--- config.mk ---
export PLATFORM = asap7
export DESIGN_NAME = mem_port_arbiter
export DESIGN_NICKNAME = d
export VERILOG_FILES = /design/src/rtl/mem_port_arbiter.sv
export SDC_FILE = /design/constraint.sdc
export NUM_CORES = 1
export LEC_CHECK = 0
export ABC_AREA = 1
export BUFFER_PORTS_ARGS = -buffer_cell BUFx4_ASAP7_75t_R
export CAP_MARGIN = 20
export CORE_UTILIZATION = 48
export CORNER = WC
export CTS_CLUSTER_DIAMETER = 50
export DETAILED_ROUTE_END_ITERATION = 12
export HOLD_SLACK_MARGIN = 6.0
export PLACE_DENSITY = 0.81
export SKIP_CTS_REPAIR_TIMING = 1
export SLEW_MARGIN = 20
export SYNTH_ARGS = -nofsm -noshare
export SYNTH_HDL_FRONTEND = slang
export SYNTH_SLANG_ARGS = --single-unit
--- constraint.sdc ---
# times in ps, capacitances in fF
create_clock -name clock -period 428 [get_ports clock]
set_input_delay 85.6 -clock clock [delete_from_list [all_inputs] [get_ports clock]]
set_output_delay 85.6 -clock clock [all_outputs]
set_load 2 [all_outputs]
--- src/rtl/mem_port_arbiter.sv ---
// Two-port (fetch/data) arbiter onto one single-port memory.
// Optional starvation guard: define ARB_STARVE_GUARD_EN.
module mem_port_arbiter #(
  parameter int ADDR_W     = 32,
  parameter int DATA_W     = 32,
  parameter int MEM_LAT    = 1,
  parameter int STARVE_MAX = 3
) (
  input  logic              clock,
  input  logic              reset,
  input  logic              i_req,
  input  logic [ADDR_W-1:0] i_addr,
  output logic              i_ack,
  output logic [DATA_W-1:0] i_rdata,
  input  logic              d_req,
  input  logic              d_we,
  input  logic [ADDR_W-1:0] d_addr,
  input  logic [DATA_W-1:0] d_wdata,
  output logic              d_ack,
  output logic [DATA_W-1:0] d_rdata,
  output logic              mem_en,
  output logic              mem_we,
  output logic [ADDR_W-1:0] mem_addr,
  output logic [DATA_W-1:0] mem_wdata,
  input  logic [DATA_W-1:0] mem_rdata,
  output logic              busy
);

  typedef enum logic [1:0] {
    IDLE,
    CMD,
    WAIT,
    DONE
  } state_t;

  localparam logic [3:0] LAT_LAST = 4'(MEM_LAT - 1);

  state_t     state;
  state_t     state_nxt;
  logic [3:0] wcnt;
  logic       win_d;
  logic       lat_we;
  logic       any_req;
  logic       grant_d;
  logic       force_i;

  assign any_req = i_req | d_req;
  assign grant_d = d_req & ~force_i;

`ifdef ARB_STARVE_GUARD_EN
  localparam int CNT_W =
    (STARVE_MAX < 1) ? 1 : $clog2(STARVE_MAX + 1);
  localparam logic [CNT_W-1:0] CNT_MAX =
    CNT_W'(STARVE_MAX);

  logic [CNT_W-1:0] starve_cnt;

  assign force_i = i_req && (starve_cnt == CNT_MAX);

  // Counts data grants taken while a fetch was waiting.
  always_ff @(posedge clock) begin
    if (reset) begin
      starve_cnt <= '0;
    end else if (state == IDLE && any_req) begin
      if (!grant_d || !i_req) begin
        starve_cnt <= '0;
      end else if (starve_cnt != CNT_MAX) begin
        starve_cnt <= starve_cnt + 1'b1;
      end
    end
  end
`else
  assign force_i = 1'b0;
`endif

  always_ff @(posedge clock) begin
    if (reset) begin
      state <= IDLE;
    end else begin
      state <= state_nxt;
    end
  end

  always_comb begin
    state_nxt = state;
    unique case (state)
      IDLE: if (any_req) state_nxt = CMD;
      CMD:  state_nxt = WAIT;
      WAIT: if (wcnt == LAT_LAST) state_nxt = DONE;
      DONE: state_nxt = IDLE;
      default: state_nxt = IDLE;
    endcase
  end

  always_comb begin
    i_ack = 1'b0;
    d_ack = 1'b0;
    unique case (1'b1)
      (state == DONE): begin
        i_ack = ~win_d;
        d_ack = win_d;
      end
      default: ;
    endcase
  end

  assign busy = (state != IDLE);

  always_ff @(posedge clock) begin
    if (reset) begin
      wcnt      <= '0;
      win_d     <= 1'b0;
      lat_we    <= 1'b0;
      mem_en    <= 1'b0;
      mem_we    <= 1'b0;
      mem_addr  <= '0;
      mem_wdata <= '0;
      i_rdata   <= '0;
      d_rdata   <= '0;
    end else begin
      mem_en <= 1'b0;
      mem_we <= 1'b0;
      unique case (state)
        IDLE: if (any_req) begin
          win_d    <= grant_d;
          lat_we   <= grant_d & d_we;
          mem_en   <= 1'b1;
          mem_we   <= grant_d & d_we;
          mem_addr <= grant_d ? d_addr : i_addr;
          if (grant_d) mem_wdata <= d_wdata;
        end
        CMD: wcnt <= '0;
        WAIT: begin
          wcnt <= wcnt + 4'd1;
          // Read data is valid only in the last wait cycle.
          if (wcnt == LAT_LAST) begin
            if (!win_d) begin
              i_rdata <= mem_rdata;
            end else if (lat_we) begin
              d_rdata <= '0;
            end else begin
              d_rdata <= mem_rdata;
            end
          end
        end
        default: ;
      endcase
    end
  end

endmodule
[Word level (Yosys, flattened, before mapping)]
Cells that the tools add are included.
Storage, ports and cells
  output and inout port bits: 133
  logic and storage cells: 41
  flip-flop bits (word level): 138
  bits of input ports: 133
Operators by class
  $add $sub $neg: 1
  multiplexer cells: 9
  reduce and logical (&&, ||, !) cells: 11
  bitwise logic cells: 5
  eq/ne operators: 5
Operator list (number)
  two-way mux 32 bit: 2
  AND reduction 3 bit: 3
  case mux 2 bit (4 select lines): 1
  case mux 4 bit (2 select lines): 1
  adder 4 x 1 -> 4 bit (second input constant): 1
  == test 2 bit (second input constant): 2
  zero test 4 bit: 1
  two-way mux 2 bit: 2
  inequality test 2 bit (second input constant): 2
  AND reduction 2 bit: 2
  nonzero test 2 bit: 2
  two-way mux 1 bit: 3
  NOT 1 bit: 3
  OR reduction 3 bit: 1
  == test 2 x 1 -> 1 bit (second input constant): 1
  zero test 2 bit: 1
  OR reduction 2 bit: 1
  AND 1 bit: 1
  bitwise OR 1 bit: 1

[Longest topological paths before layout]
Gate-level depths: netlist of run 1.
  depth after elaboration: 3
  gate-level depth with buffers: 8
  depth with buffers taken out: 7

[Worst setup path after synthesis of run 1]
Ideal clock, no wire load.
  path kind: reg2reg
  from: reg state[1]
  to: reg i_rdata[10]
  period minus slack after synthesis: 369.4 ps
  library setup time: 29.6 ps
  required time: 398.4 ps
  setup slack: 58.6 ps
  stages on the path, launching flop included: 8
  path buffers: 1
  data arrival time: 339.9 ps
  cells stage by stage: DFFHQNx1 -> INVx4 -> NAND2x2 -> INVx4 -> NAND3x2 -> BUFx6f -> OAI21x1 -> NOR2x2
Between the ends
  cells in the longest elaborated chain, start to end: 2
RTL lines
  start: declaration: RTL line 38  | state_t state;
  start signal: assignment: RTL line 80  | state <= state_nxt;
  == test 2 bit: RTL line 123  | unique case (state)
  AND reduction 3 bit (no line)
  end signal: assignment: RTL line 138  | i_rdata <= mem_rdata;
  end: declaration: RTL line 14  | output logic [DATA_W-1:0] i_rdata,
No other way between the ends.
A chain may end at the register's enable or synchronous reset.

[Worst setup path in the final report of run 1]
  from: reg state[0]
  to: out d_ack
Between the ends
  cells in the longest elaborated chain, start to end: 2
RTL lines
  == test 2 bit: RTL line 99  | (state == DONE): begin
  two-way mux 1 bit: RTL line 98  | unique case (1'b1)
  end: declaration: RTL line 19  | output logic d_ack,
No other way between the ends.

==> results of run 1 <==
[how the worst max path moves through the flow]
stage,startpoint,end,cells after the start
after floorplan,state[1],i_rdata[10],7
after global placement,wcnt[0],d_rdata[23],6
after detailed placement,wcnt[0],d_rdata[26],6
after CTS,win_d,d_ack,3
after global routing,state[0],d_ack,3
final,state[0],d_ack,3
[kinds of logic (layout without fill, tap and decap cells)]
logic type	count (synthesis)	in the layout	synth area share, %
AOI/OAI and AO/OA	238	238	26.5
and+or+nand+nor	213	213	22.4
xor gates and xnor gates	1	1	0.159
buffers and inverters	191	528	11.2
DFF	138	138	39.8
[routing by layer]
metal / up-vias / share of wire, % / global-route usage [%]
M1: 3060 / - / -
M2: 3704 / 37 / 20.6
M3: 430 / 42 / 15.9
M4: 125 / 16 / 7.68
M5: 0 / 4.9 / 2.93
M6: 0 / 0 / 0
M7: - / 0 / 0
[synthesized netlist by cell type]
| master | instances |
|---|---|
| AND2x2_ASAP7_75t_R | 123 |
| AND2x4_ASAP7_75t_R | 3 |
| AND3x1_ASAP7_75t_R | 3 |
| AO21x1_ASAP7_75t_R | 3 |
| AOI211x1_ASAP7_75t_R | 1 |
| AOI21x1_ASAP7_75t_R | 71 |
| BUFx12f_ASAP7_75t_R | 2 |
| BUFx2_ASAP7_75t_R | 24 |
| BUFx3_ASAP7_75t_R | 12 |
| BUFx4f_ASAP7_75t_R | 1 |
| BUFx5_ASAP7_75t_R | 5 |
| BUFx6f_ASAP7_75t_R | 7 |
| DFFHQNx1_ASAP7_75t_R | 138 |
| INVx1_ASAP7_75t_R | 134 |
| INVx2_ASAP7_75t_R | 4 |
| INVx4_ASAP7_75t_R | 2 |
| NAND2x1_ASAP7_75t_R | 7 |
| NAND2x2_ASAP7_75t_R | 2 |
| NAND3x1_ASAP7_75t_R | 3 |
| NAND3x2_ASAP7_75t_R | 2 |
| NOR2x1_ASAP7_75t_R | 17 |
| NOR2x2_ASAP7_75t_R | 51 |
| NOR3x1_ASAP7_75t_R | 1 |
| OA211x2_ASAP7_75t_R | 1 |
| OA21x2_ASAP7_75t_R | 65 |
| OAI21x1_ASAP7_75t_R | 97 |
| OR3x1_ASAP7_75t_R | 1 |
| XNOR2x2_ASAP7_75t_R | 1 |
[power by group through the flow]
| stage | registers [W] | clock network (W) | logic, W |
|---|---|---|---|
| 2_1_floorplan | 0.000493 | 0 | 0.000478 |
| 3_3_place_gp | 0.000497 | 0 | 0.000653 |
| 3_5_place_dp | 0.000498 | 0 | 0.000657 |
| 5_1_grt | 0.000489 | 0.000328 | 0.000706 |
| 6_report | 0.000485 | 0.000314 | 0.000672 |
| 4_1_cts | 0.000487 | 0.000319 | 0.000659 |
[state kept, by name, indices dropped and copies added (netlist names)]
name	count
wcnt	4
i_rdata	32
d_rdata	32
win_d	1
mem_en	1
mem_addr	32
mem_we	1
state	2
mem_wdata	32
lat_we	1
[area by class of cell]
type,count,share of cell area (%)
Multi-Input combinational cell,452,35.6
Sequential cell,138,28.9
Timing Repair Buffer,357,24.8
Inverter,140,4.57
Clock buffer,24,3.56
Tap cell,106,2.22
Clock inverter,7,0.419
[critical path, stage by stage, from the launching register on]
cell and delay [ps]:
DFFHQNx1_ASAP7_75t_R 98, INVx2_ASAP7_75t_R 30, AND3x1_ASAP7_75t_R 45, BUFx4f_ASAP7_75t_R 31
[stage by stage]
step / total power (W) / std cells
global route: 0.00152 / 1224
detailed placement: 0.00115 / 1127
finish: 0.00147 / 1224
floorplan: 0.000971 / 781
CTS: 0.00146 / 1158
global placement: 0.00115 / 1127
==> flow_summary.ini, run 1 <==
[place]
globalplace.congestion = 0.564
preCtsSetupSlack_ps = 37.9
portBuffers = 265
dp_hpwl_mm = 1.61
placed_area_um2 = 129

[timing]
period_share_pct = 95.9
setup_violators_final = 0
finalHoldViolations = 0
clock_skew_ps = 7.07
min_period_ps = 411
worst_hold_slack_ps = 10.3
maxSlewViolCount = 0
max-slew-margin-rel_pct = 33.8
fin_ws_ps = 17.4
clock.fmax_mhz = 2440
totalNegativeSetupSlack_ps = 0
timing_worst_slew_pin_value_ps = 212

[global_routing]
grt.total_usage_pct = 9.46
grt_start_max_net_pins = 51
grt.overflow.total = 0
grt_first_pass_wirelength_mm = 3.32
grt_pass1_vias = 7010

[final_layout]
layout-drive-gt1-share_pct = 57.5
fillerInstances = 1037
area.sequential_um2 = 40.2
layout_commonest_cell = BUFx4_ASAP7_75t_R
diodes = 0
stdcell_area_um2 = 139
area_growth_pct = 37.7
most-common-layout-cells = 263 x BUFx4_ASAP7_75t_R, 138 x DFFHQNx1_ASAP7_75t_R, 133 x INVx1_ASAP7_75t_R
num-nets-final = 1239
footprint_of_the_multi_input_gates_um2 = 49.5
final_standard_cell_utilization_of_the_core_pct = 67.2

[clock_network]
cts_buffer_depth = 2
clockRootBuffer = BUFx4_ASAP7_75t_R
worst_setup_hold_path_clk_slew_ps = 23
cts_buffers = 17
tritoncts_num_sinks = 138
worst_skew_pair_latency_ps = 120
tritoncts = built
cts_htree_levels = 4

[pwr]
cellLeakagePower_nw = 2010
p_seq_share_pct = 33.0
power.switching_fraction_pct = 33.0
vdd_drop_max_mv = 4.06
p_switching_w = 0.000485
cell_internal_power_dissipation_w = 0.000983
pwr-share-clk_pct = 21.4
power.share.combinational_pct = 45.7
power.density_cell_area_nw_per_um2 = 10600

[logic_synthesis]
mappedNetlistNets = 914
ys_types = 28
synth_top_cells_by_area = DFFHQNx1_ASAP7_75t_R 40%, OAI21x1_ASAP7_75t_R 11%, AND2x2_ASAP7_75t_R 11%
share_of_the_synthesized_area_in_the_top_cell_type_pct = 39.8
post_synth_instance_area_um2 = 101
synth.yosys.warnings = 1
post-synth-top-area-cell = DFFHQNx1_ASAP7_75t_R
yosys_register_bits = 138
synth_sequential_area_ratio_pct = 39.8
synthCells = 781
average_instance_area_after_synthesis_um2 = 0.129

[min_path]
hold_path.class = input port to flip-flop
hold_path_startpoint = i_addr[10]
worstHoldEndpoint = mem_addr[10]
min_path_cells = 3

[critical_path]
critPathMaxFanout = 4
r2r_cells = 8
crit_path_end_kind = output port
setup.worst_path.start_class = flip-flop
arrival_ps = 325
regToRegSetupSlack_ps = 21
worst-endpoint-required_ps = 342
setup.worst_path.class = flip-flop to output port
worstReg2RegStart = state[1]
rr_endpoint = d_rdata[26]

[routing]
drt-m2-wl_um = 794
post_detailed_route_count_of_antenna_violating_nets = 0
first_pass_iters = 4
drt_iter0_drc = 132
routed_wirelength_mm = 2.13
drc_errors = 0
m4_length_um = 332
route.m3.wl_um = 897
wl_per_cell_um = 1.74
avgViaCountPerCell = 5.98
vias = 7319

[floorplanning]
floorplan.die.width_um = 16.5
die-area_um2 = 273
initial_utilization_pct = 48.8
core.rowCount = 53
io-pin-count = 266
core_area_um2 = 207
die_h_um = 16.5

[run]
maxCapViolations = 0

[status]
status = completed
No activity file was read; power rests on OpenSTA's default activity.
==> run 2, diff against run 1 <==
--- a/config.mk
+++ b/config.mk
@@ -5,7 +5,7 @@
 export SDC_FILE = /design/constraint.sdc
 export NUM_CORES = 1
 export LEC_CHECK = 0
-export ABC_AREA = 1
+export ABC_AREA = 0
 export BUFFER_PORTS_ARGS = -buffer_cell BUFx4_ASAP7_75t_R
 export CAP_MARGIN = 20
 export CORE_UTILIZATION = 48
==> flow_summary.ini, run 2 <==
[status]
status = finished with violations
failed_checks = setup timing

[logic_synthesis]
xor_xnor_share_of_the_synthesized_area_pct = 0.330
dominant_combinational_cell_family_by_area_after_synthesis = compound AO/OA/AOI/OAI gates
mappedNetlistNets = 928
post_synth_instance_area_um2 = 97.1
synth_top_cells_by_area = DFFHQNx1_ASAP7_75t_R 41%, OA211x2_ASAP7_75t_R 12%, INVx1_ASAP7_75t_R 7.8%
post-synth-top-area-cell = DFFHQNx1_ASAP7_75t_R
synth_top_flop_cell = DFFHQNx1_ASAP7_75t_R
postSynth.asyncResetShare_pct = 0
synth_simple_gate_area_share_pct = 14.0
yosysMostFrequentCell = INVx1_ASAP7_75t_R
adder_cell_share_of_the_synthesized_area_pct = 0
share_of_the_synthesized_area_in_the_top_cell_type_pct = 41.5
average_instance_area_after_synthesis_um2 = 0.122
synthCells = 795
synth.yosys.warnings = 1
netlist_top_cells_count = 174 x INVx1_ASAP7_75t_R, 138 x DFFHQNx1_ASAP7_75t_R, 97 x OA211x2_ASAP7_75t_R, 71 x BUFx2_ASAP7_75t_R, 66 x NAND2x1_ASAP7_75t_R
synth-compound-area-share_pct = 24.9
yosys_register_bits = 138
synth_sequential_area_ratio_pct = 41.5
ys_types = 25

[floorplanning]
core.rowCount = 52
die_h_um = 16.2
floorplan.die.width_um = 16.2
initial_utilization_pct = 48.9
io-pin-count = 266
core_area_um2 = 199
die-area_um2 = 263

[pwr]
cellLeakagePower_nw = 1860
power.density_cell_area_nw_per_um2 = 8590
vdd_drop_max_mv = 3.16

[place]
dp_cells = 1063
globalplace.congestion = 0.548
dp_hpwl_mm = 1.53
preCtsSetupSlack_ps = 42.1
portBuffers = 265

[clock_network]
clockRootBuffer = BUFx4_ASAP7_75t_R
cts_buffers = 17
cts_htree_levels = 4
worst_setup_hold_path_clk_slew_ps = 24
tritoncts_num_sinks = 138
tritoncts = built
cts_buffer_depth = 2
worst_skew_pair_latency_ps = 122

[timing]
timing_worst_slew_pin_value_ps = 184
clock.fmax_mhz = 2230
totalNegativeSetupSlack_ps = -34.4
finalHoldViolations = 0
min_period_ps = 448
period_share_pct = 105
setup_violators_final = 2
maxSlewViolCount = 0
max-slew-margin-rel_pct = 42.5
rsz_0062_raised_after_global_routing = true
fin_ws_ps = -20.0
clock_skew_ps = 7.82

[critical_path]
arrival_ps = 362
critPathMaxFanout = 8
setup.worst_path.start_class = flip-flop
setup.worst_path.class = flip-flop to output port
crit_path_end_kind = output port
worst-endpoint-required_ps = 342
r2r_cells = 6

[global_routing]
grt.overflow.total = 0
grt.total_usage_pct = 9.43
grt_first_pass_wirelength_mm = 3.22
grt_start_max_net_pins = 56
grt_pass1_vias = 6657

[routing]
post_detailed_route_count_of_antenna_violating_nets = 0
vias = 7035
topRoutingLayerUsed = M5
routed_wirelength_mm = 2.08
avgViaCountPerCell = 6.34
first_pass_iters = 4
m4_length_um = 344
drt_iter0_drc = 219
drt-m2-wl_um = 780
wl_per_cell_um = 1.87
route.m3.wl_um = 849
drc_errors = 0

[final_layout]
most-common-layout-cells = 264 x BUFx4_ASAP7_75t_R, 171 x INVx1_ASAP7_75t_R, 138 x DFFHQNx1_ASAP7_75t_R
footprint_of_the_multi_input_gates_um2 = 38.1
num-nets-final = 1126
diodes = 0
fin_cells = 1110
area.sequential_um2 = 40.2
layout-drive-gt1-share_pct = 47.6
layout_commonest_cell = BUFx4_ASAP7_75t_R
fillerInstances = 1015
area_growth_pct = 29.8

[min_path]
min_path_cells = 3
hold_path.class = input port to flip-flop

[run]
maxCapViolations = 0
-- run 2: changes by cell type after synthesis, moves of 51 or more --
cell and delta:
NOR2x2_ASAP7_75t_R -51, NAND2x1_ASAP7_75t_R +59, AND2x2_ASAP7_75t_R -119, OA211x2_ASAP7_75t_R +96, OAI21x1_ASAP7_75t_R -95, AOI21x1_ASAP7_75t_R -70
-- run 2: final timing paths --
path | endpoint | start | slack (ps)
setup / recovery | d_ack | state[0] | -20
hold / removal | win_d | i_req | 16
setup reg to reg | d_rdata[4] | state[1] | 13
hold reg to reg | mem_addr[30] | mem_addr[30] | 85
-- run 2: logic make-up (layout without fill, tap and decap cells) --
logic type      after synthesis  after routing
buf+inv                     298            509
compound gates              204            204
simple gates                153            153
flops                       138            138
xor+xnor                      2              2
-- run 2: cell type report --
class	count	share of cell area, %
clock buffer	19	3.37
clock inverter	13	1.34
inverter	174	6.15
multi-input combinational	359	30.3
sequential	138	31.9
tap	104	2.41
timing repair buffer	303	24.5
-- run 2: critical path, stage by stage (launching register included) --
cell	delay, ps
DFFHQNx1_ASAP7_75t_R	103
BUFx6f_ASAP7_75t_R	47
OR3x1_ASAP7_75t_R	44
INVx1_ASAP7_75t_R	17
BUFx6f_ASAP7_75t_R	26
-- run 2: per-stage QoR --
step / hold WS [ps] / util [%] / total power, W / instance area [um2]
3_3_place_gp: 85.2 / 59.6 / 0.000760 / 118
4_1_cts: -10.1 / 62.6 / 0.00107 / 124
5_1_grt: 12.2 / 63.4 / 0.00112 / 126
2_1_floorplan: 82.5 / - / 0.000677 / 97.1
3_5_place_dp: 84.7 / 59.6 / 0.000761 / 118
6_report: 16.0 / 63.4 / 0.00108 / 126
-- run 2: power by group --
| part | internal, W | switching [W] |
|---|---|---|
| clock | 0.000180 | 0.000133 |
| combinational | 0.000198 | 0.000159 |
| sequential | 0.000384 | 0.0000269 |
-- run 2: routing by layer --
layer	track usage, %	vias up
M1	-	2888
M2	20.6	3520
M3	15.8	513
M4	7.20	114
M5	3.30	0
M6	0	0
M7	0	-
==> run 3, diff against run 2 <==
--- a/config.mk
+++ b/config.mk
@@ -8,12 +8,12 @@
 export ABC_AREA = 0
 export BUFFER_PORTS_ARGS = -buffer_cell BUFx4_ASAP7_75t_R
 export CAP_MARGIN = 20
-export CORE_UTILIZATION = 48
+export CORE_UTILIZATION = 50
 export CORNER = WC
 export CTS_CLUSTER_DIAMETER = 50
 export DETAILED_ROUTE_END_ITERATION = 12
 export HOLD_SLACK_MARGIN = 6.0
-export PLACE_DENSITY = 0.81
+export PLACE_DENSITY = 0.84
 export SKIP_CTS_REPAIR_TIMING = 1
 export SLEW_MARGIN = 20
 export SYNTH_ARGS = -nofsm -noshare
==> flow_summary.ini, run 3 (synthesis results as in run 2) <==
[clock_network]
cts_buffers = 17
cts_htree_levels = 4
worst_setup_hold_path_clk_slew_ps = 22
clockRootBuffer = BUFx4_ASAP7_75t_R
tritoncts = built
tritoncts_num_sinks = 138
cts_buffer_depth = 2
worst_skew_pair_latency_ps = 121

[pwr]
power.switching_fraction_pct = 28.7
power.share.combinational_pct = 34.0
power.density_cell_area_nw_per_um2 = 8540
p_seq_share_pct = 38.6
pwr-share-clk_pct = 27.4
cellLeakagePower_nw = 1850
p_switching_w = 0.000307
cell_internal_power_dissipation_w = 0.000760
vdd_drop_max_mv = 3.05

[floorplanning]
core.rowCount = 51
io-pin-count = 266
floorplan.die.width_um = 15.9
core_area_um2 = 191
die_h_um = 15.9
die-area_um2 = 254
initial_utilization_pct = 50.8

[critical_path]
critPathSlowestCell = DFFHQNx1_ASAP7_75t_R
worst-endpoint-required_ps = 342
cell_seen_most_often_among_critical_path_stages = BUFx6f_ASAP7_75t_R
crit_path_end_kind = output port
arrival_ps = 362
critPathMaxFanout = 7
worst_path_largest_cell_delay_ps = 103
crit_chain = BUFx6f > OR3x1 > INVx1 > BUFx6f
setup.worst_path.class = flip-flop to output port
setup.worst_path.start_class = flip-flop

[place]
dp_hpwl_mm = 1.54
dp_cells = 1057
portBuffers = 265
globalplace.congestion = 0.555

[final_layout]
fillerInstances = 951
area.sequential_um2 = 40.2
most-common-layout-cells = 264 x BUFx4_ASAP7_75t_R, 171 x INVx1_ASAP7_75t_R, 138 x DFFHQNx1_ASAP7_75t_R
layout-drive-gt1-share_pct = 47.6
footprint_of_the_multi_input_gates_um2 = 38.1
num-nets-final = 1126
layout_commonest_cell = BUFx4_ASAP7_75t_R
diodes = 0
area_growth_pct = 29.1
final_standard_cell_utilization_of_the_core_pct = 65.6
fin_cells = 1107

[routing]
routed_wirelength_mm = 2.10
vias = 7113
post_detailed_route_count_of_antenna_violating_nets = 0
route.m3.wl_um = 877
drt-m2-wl_um = 763
avgViaCountPerCell = 6.43
drc_errors = 0
wl_per_cell_um = 1.90
m4_length_um = 333
first_pass_iters = 4
drt_iter0_drc = 155

[global_routing]
grt_pass1_vias = 6799
grt.total_usage_pct = 9.94
grt_first_pass_wirelength_mm = 3.24
grt_start_max_net_pins = 76
grt.overflow.total = 0

[timing]
period_share_pct = 105
timing_worst_slew_pin_value_ps = 233
rsz_0062_raised_after_global_routing = true
fin_ws_ps = -20.0
max-slew-margin-rel_pct = 27.2
min_period_ps = 448
maxSlewViolCount = 0
finalHoldViolations = 0
setup_violators_final = 3
clock_skew_ps = 7.45
clock.fmax_mhz = 2230

[status]
status = finished with violations
failed_checks = setup timing

[min_path]
hold_path.class = input port to flip-flop

[run]
maxCapViolations = 0
## run 3: metrics by stage
step,power (W),hold WS (ps),setup slack [ps],TNS [ps],instance area [um2]
2_1_floorplan,0.000677,82.5,48.3,0,97.1
3_3_place_gp,0.000760,85.3,12.8,0,118
3_5_place_dp,0.000762,84.7,11.1,0,118
4_1_cts,0.00105,-2.15,-70.0,-160,123
5_1_grt,0.00110,12.0,-33.8,-313,125
6_report,0.00107,17.5,-20.0,-35.6,125
## run 3: final cells by class
cell class,count,share of cell area [%]
multi-input cells,359,30.4
repair buffers,303,24.7
clock buffers,24,3.56
flip-flops and latches,138,32.1
clock inverters,7,0.687
inverters,174,6.17
well taps,102,2.37
## run 3: critical path: cells and delay by family, from the launching register on
family | cells | cell delay (ps)
flops | 1 | 103
buf+inv | 3 | 91
simple gates | 1 | 47
## run 3: power by group through the flow
stage | Combinational, W | Clock [W] | Sequential (W)
6_report | 0.000364 | 0.000293 | 0.000412
5_1_grt | 0.000382 | 0.000305 | 0.000415
3_3_place_gp | 0.000339 | 0 | 0.000421
3_5_place_dp | 0.000341 | 0 | 0.000422
4_1_cts | 0.000342 | 0.000296 | 0.000412
2_1_floorplan | 0.000259 | 0 | 0.000418
## run 3: per-layer routing
| metal | GRT usage [%] | share of wire (%) | vias up |
|---|---|---|---|
| M1 | - | - | 2887 |
| M2 | 21.6 | 36 | 3589 |
| M3 | 17.1 | 42 | 506 |
| M4 | 6.89 | 16 | 131 |
| M5 | 3.75 | 6.0 | 0 |
| M6 | 0 | 0 | 0 |
| M7 | 0 | 0 | - |
## run 3: path summary, 6_finish.rpt
kind	start	to	slack (ps)	cells past startpoint
min reg2reg	mem_addr[25]	mem_addr[25]	85	1
max	state[0]	d_ack	-20	4
max reg2reg	state[0]	mem_addr[24]	-0.2	6
min	i_req	win_d	18	3
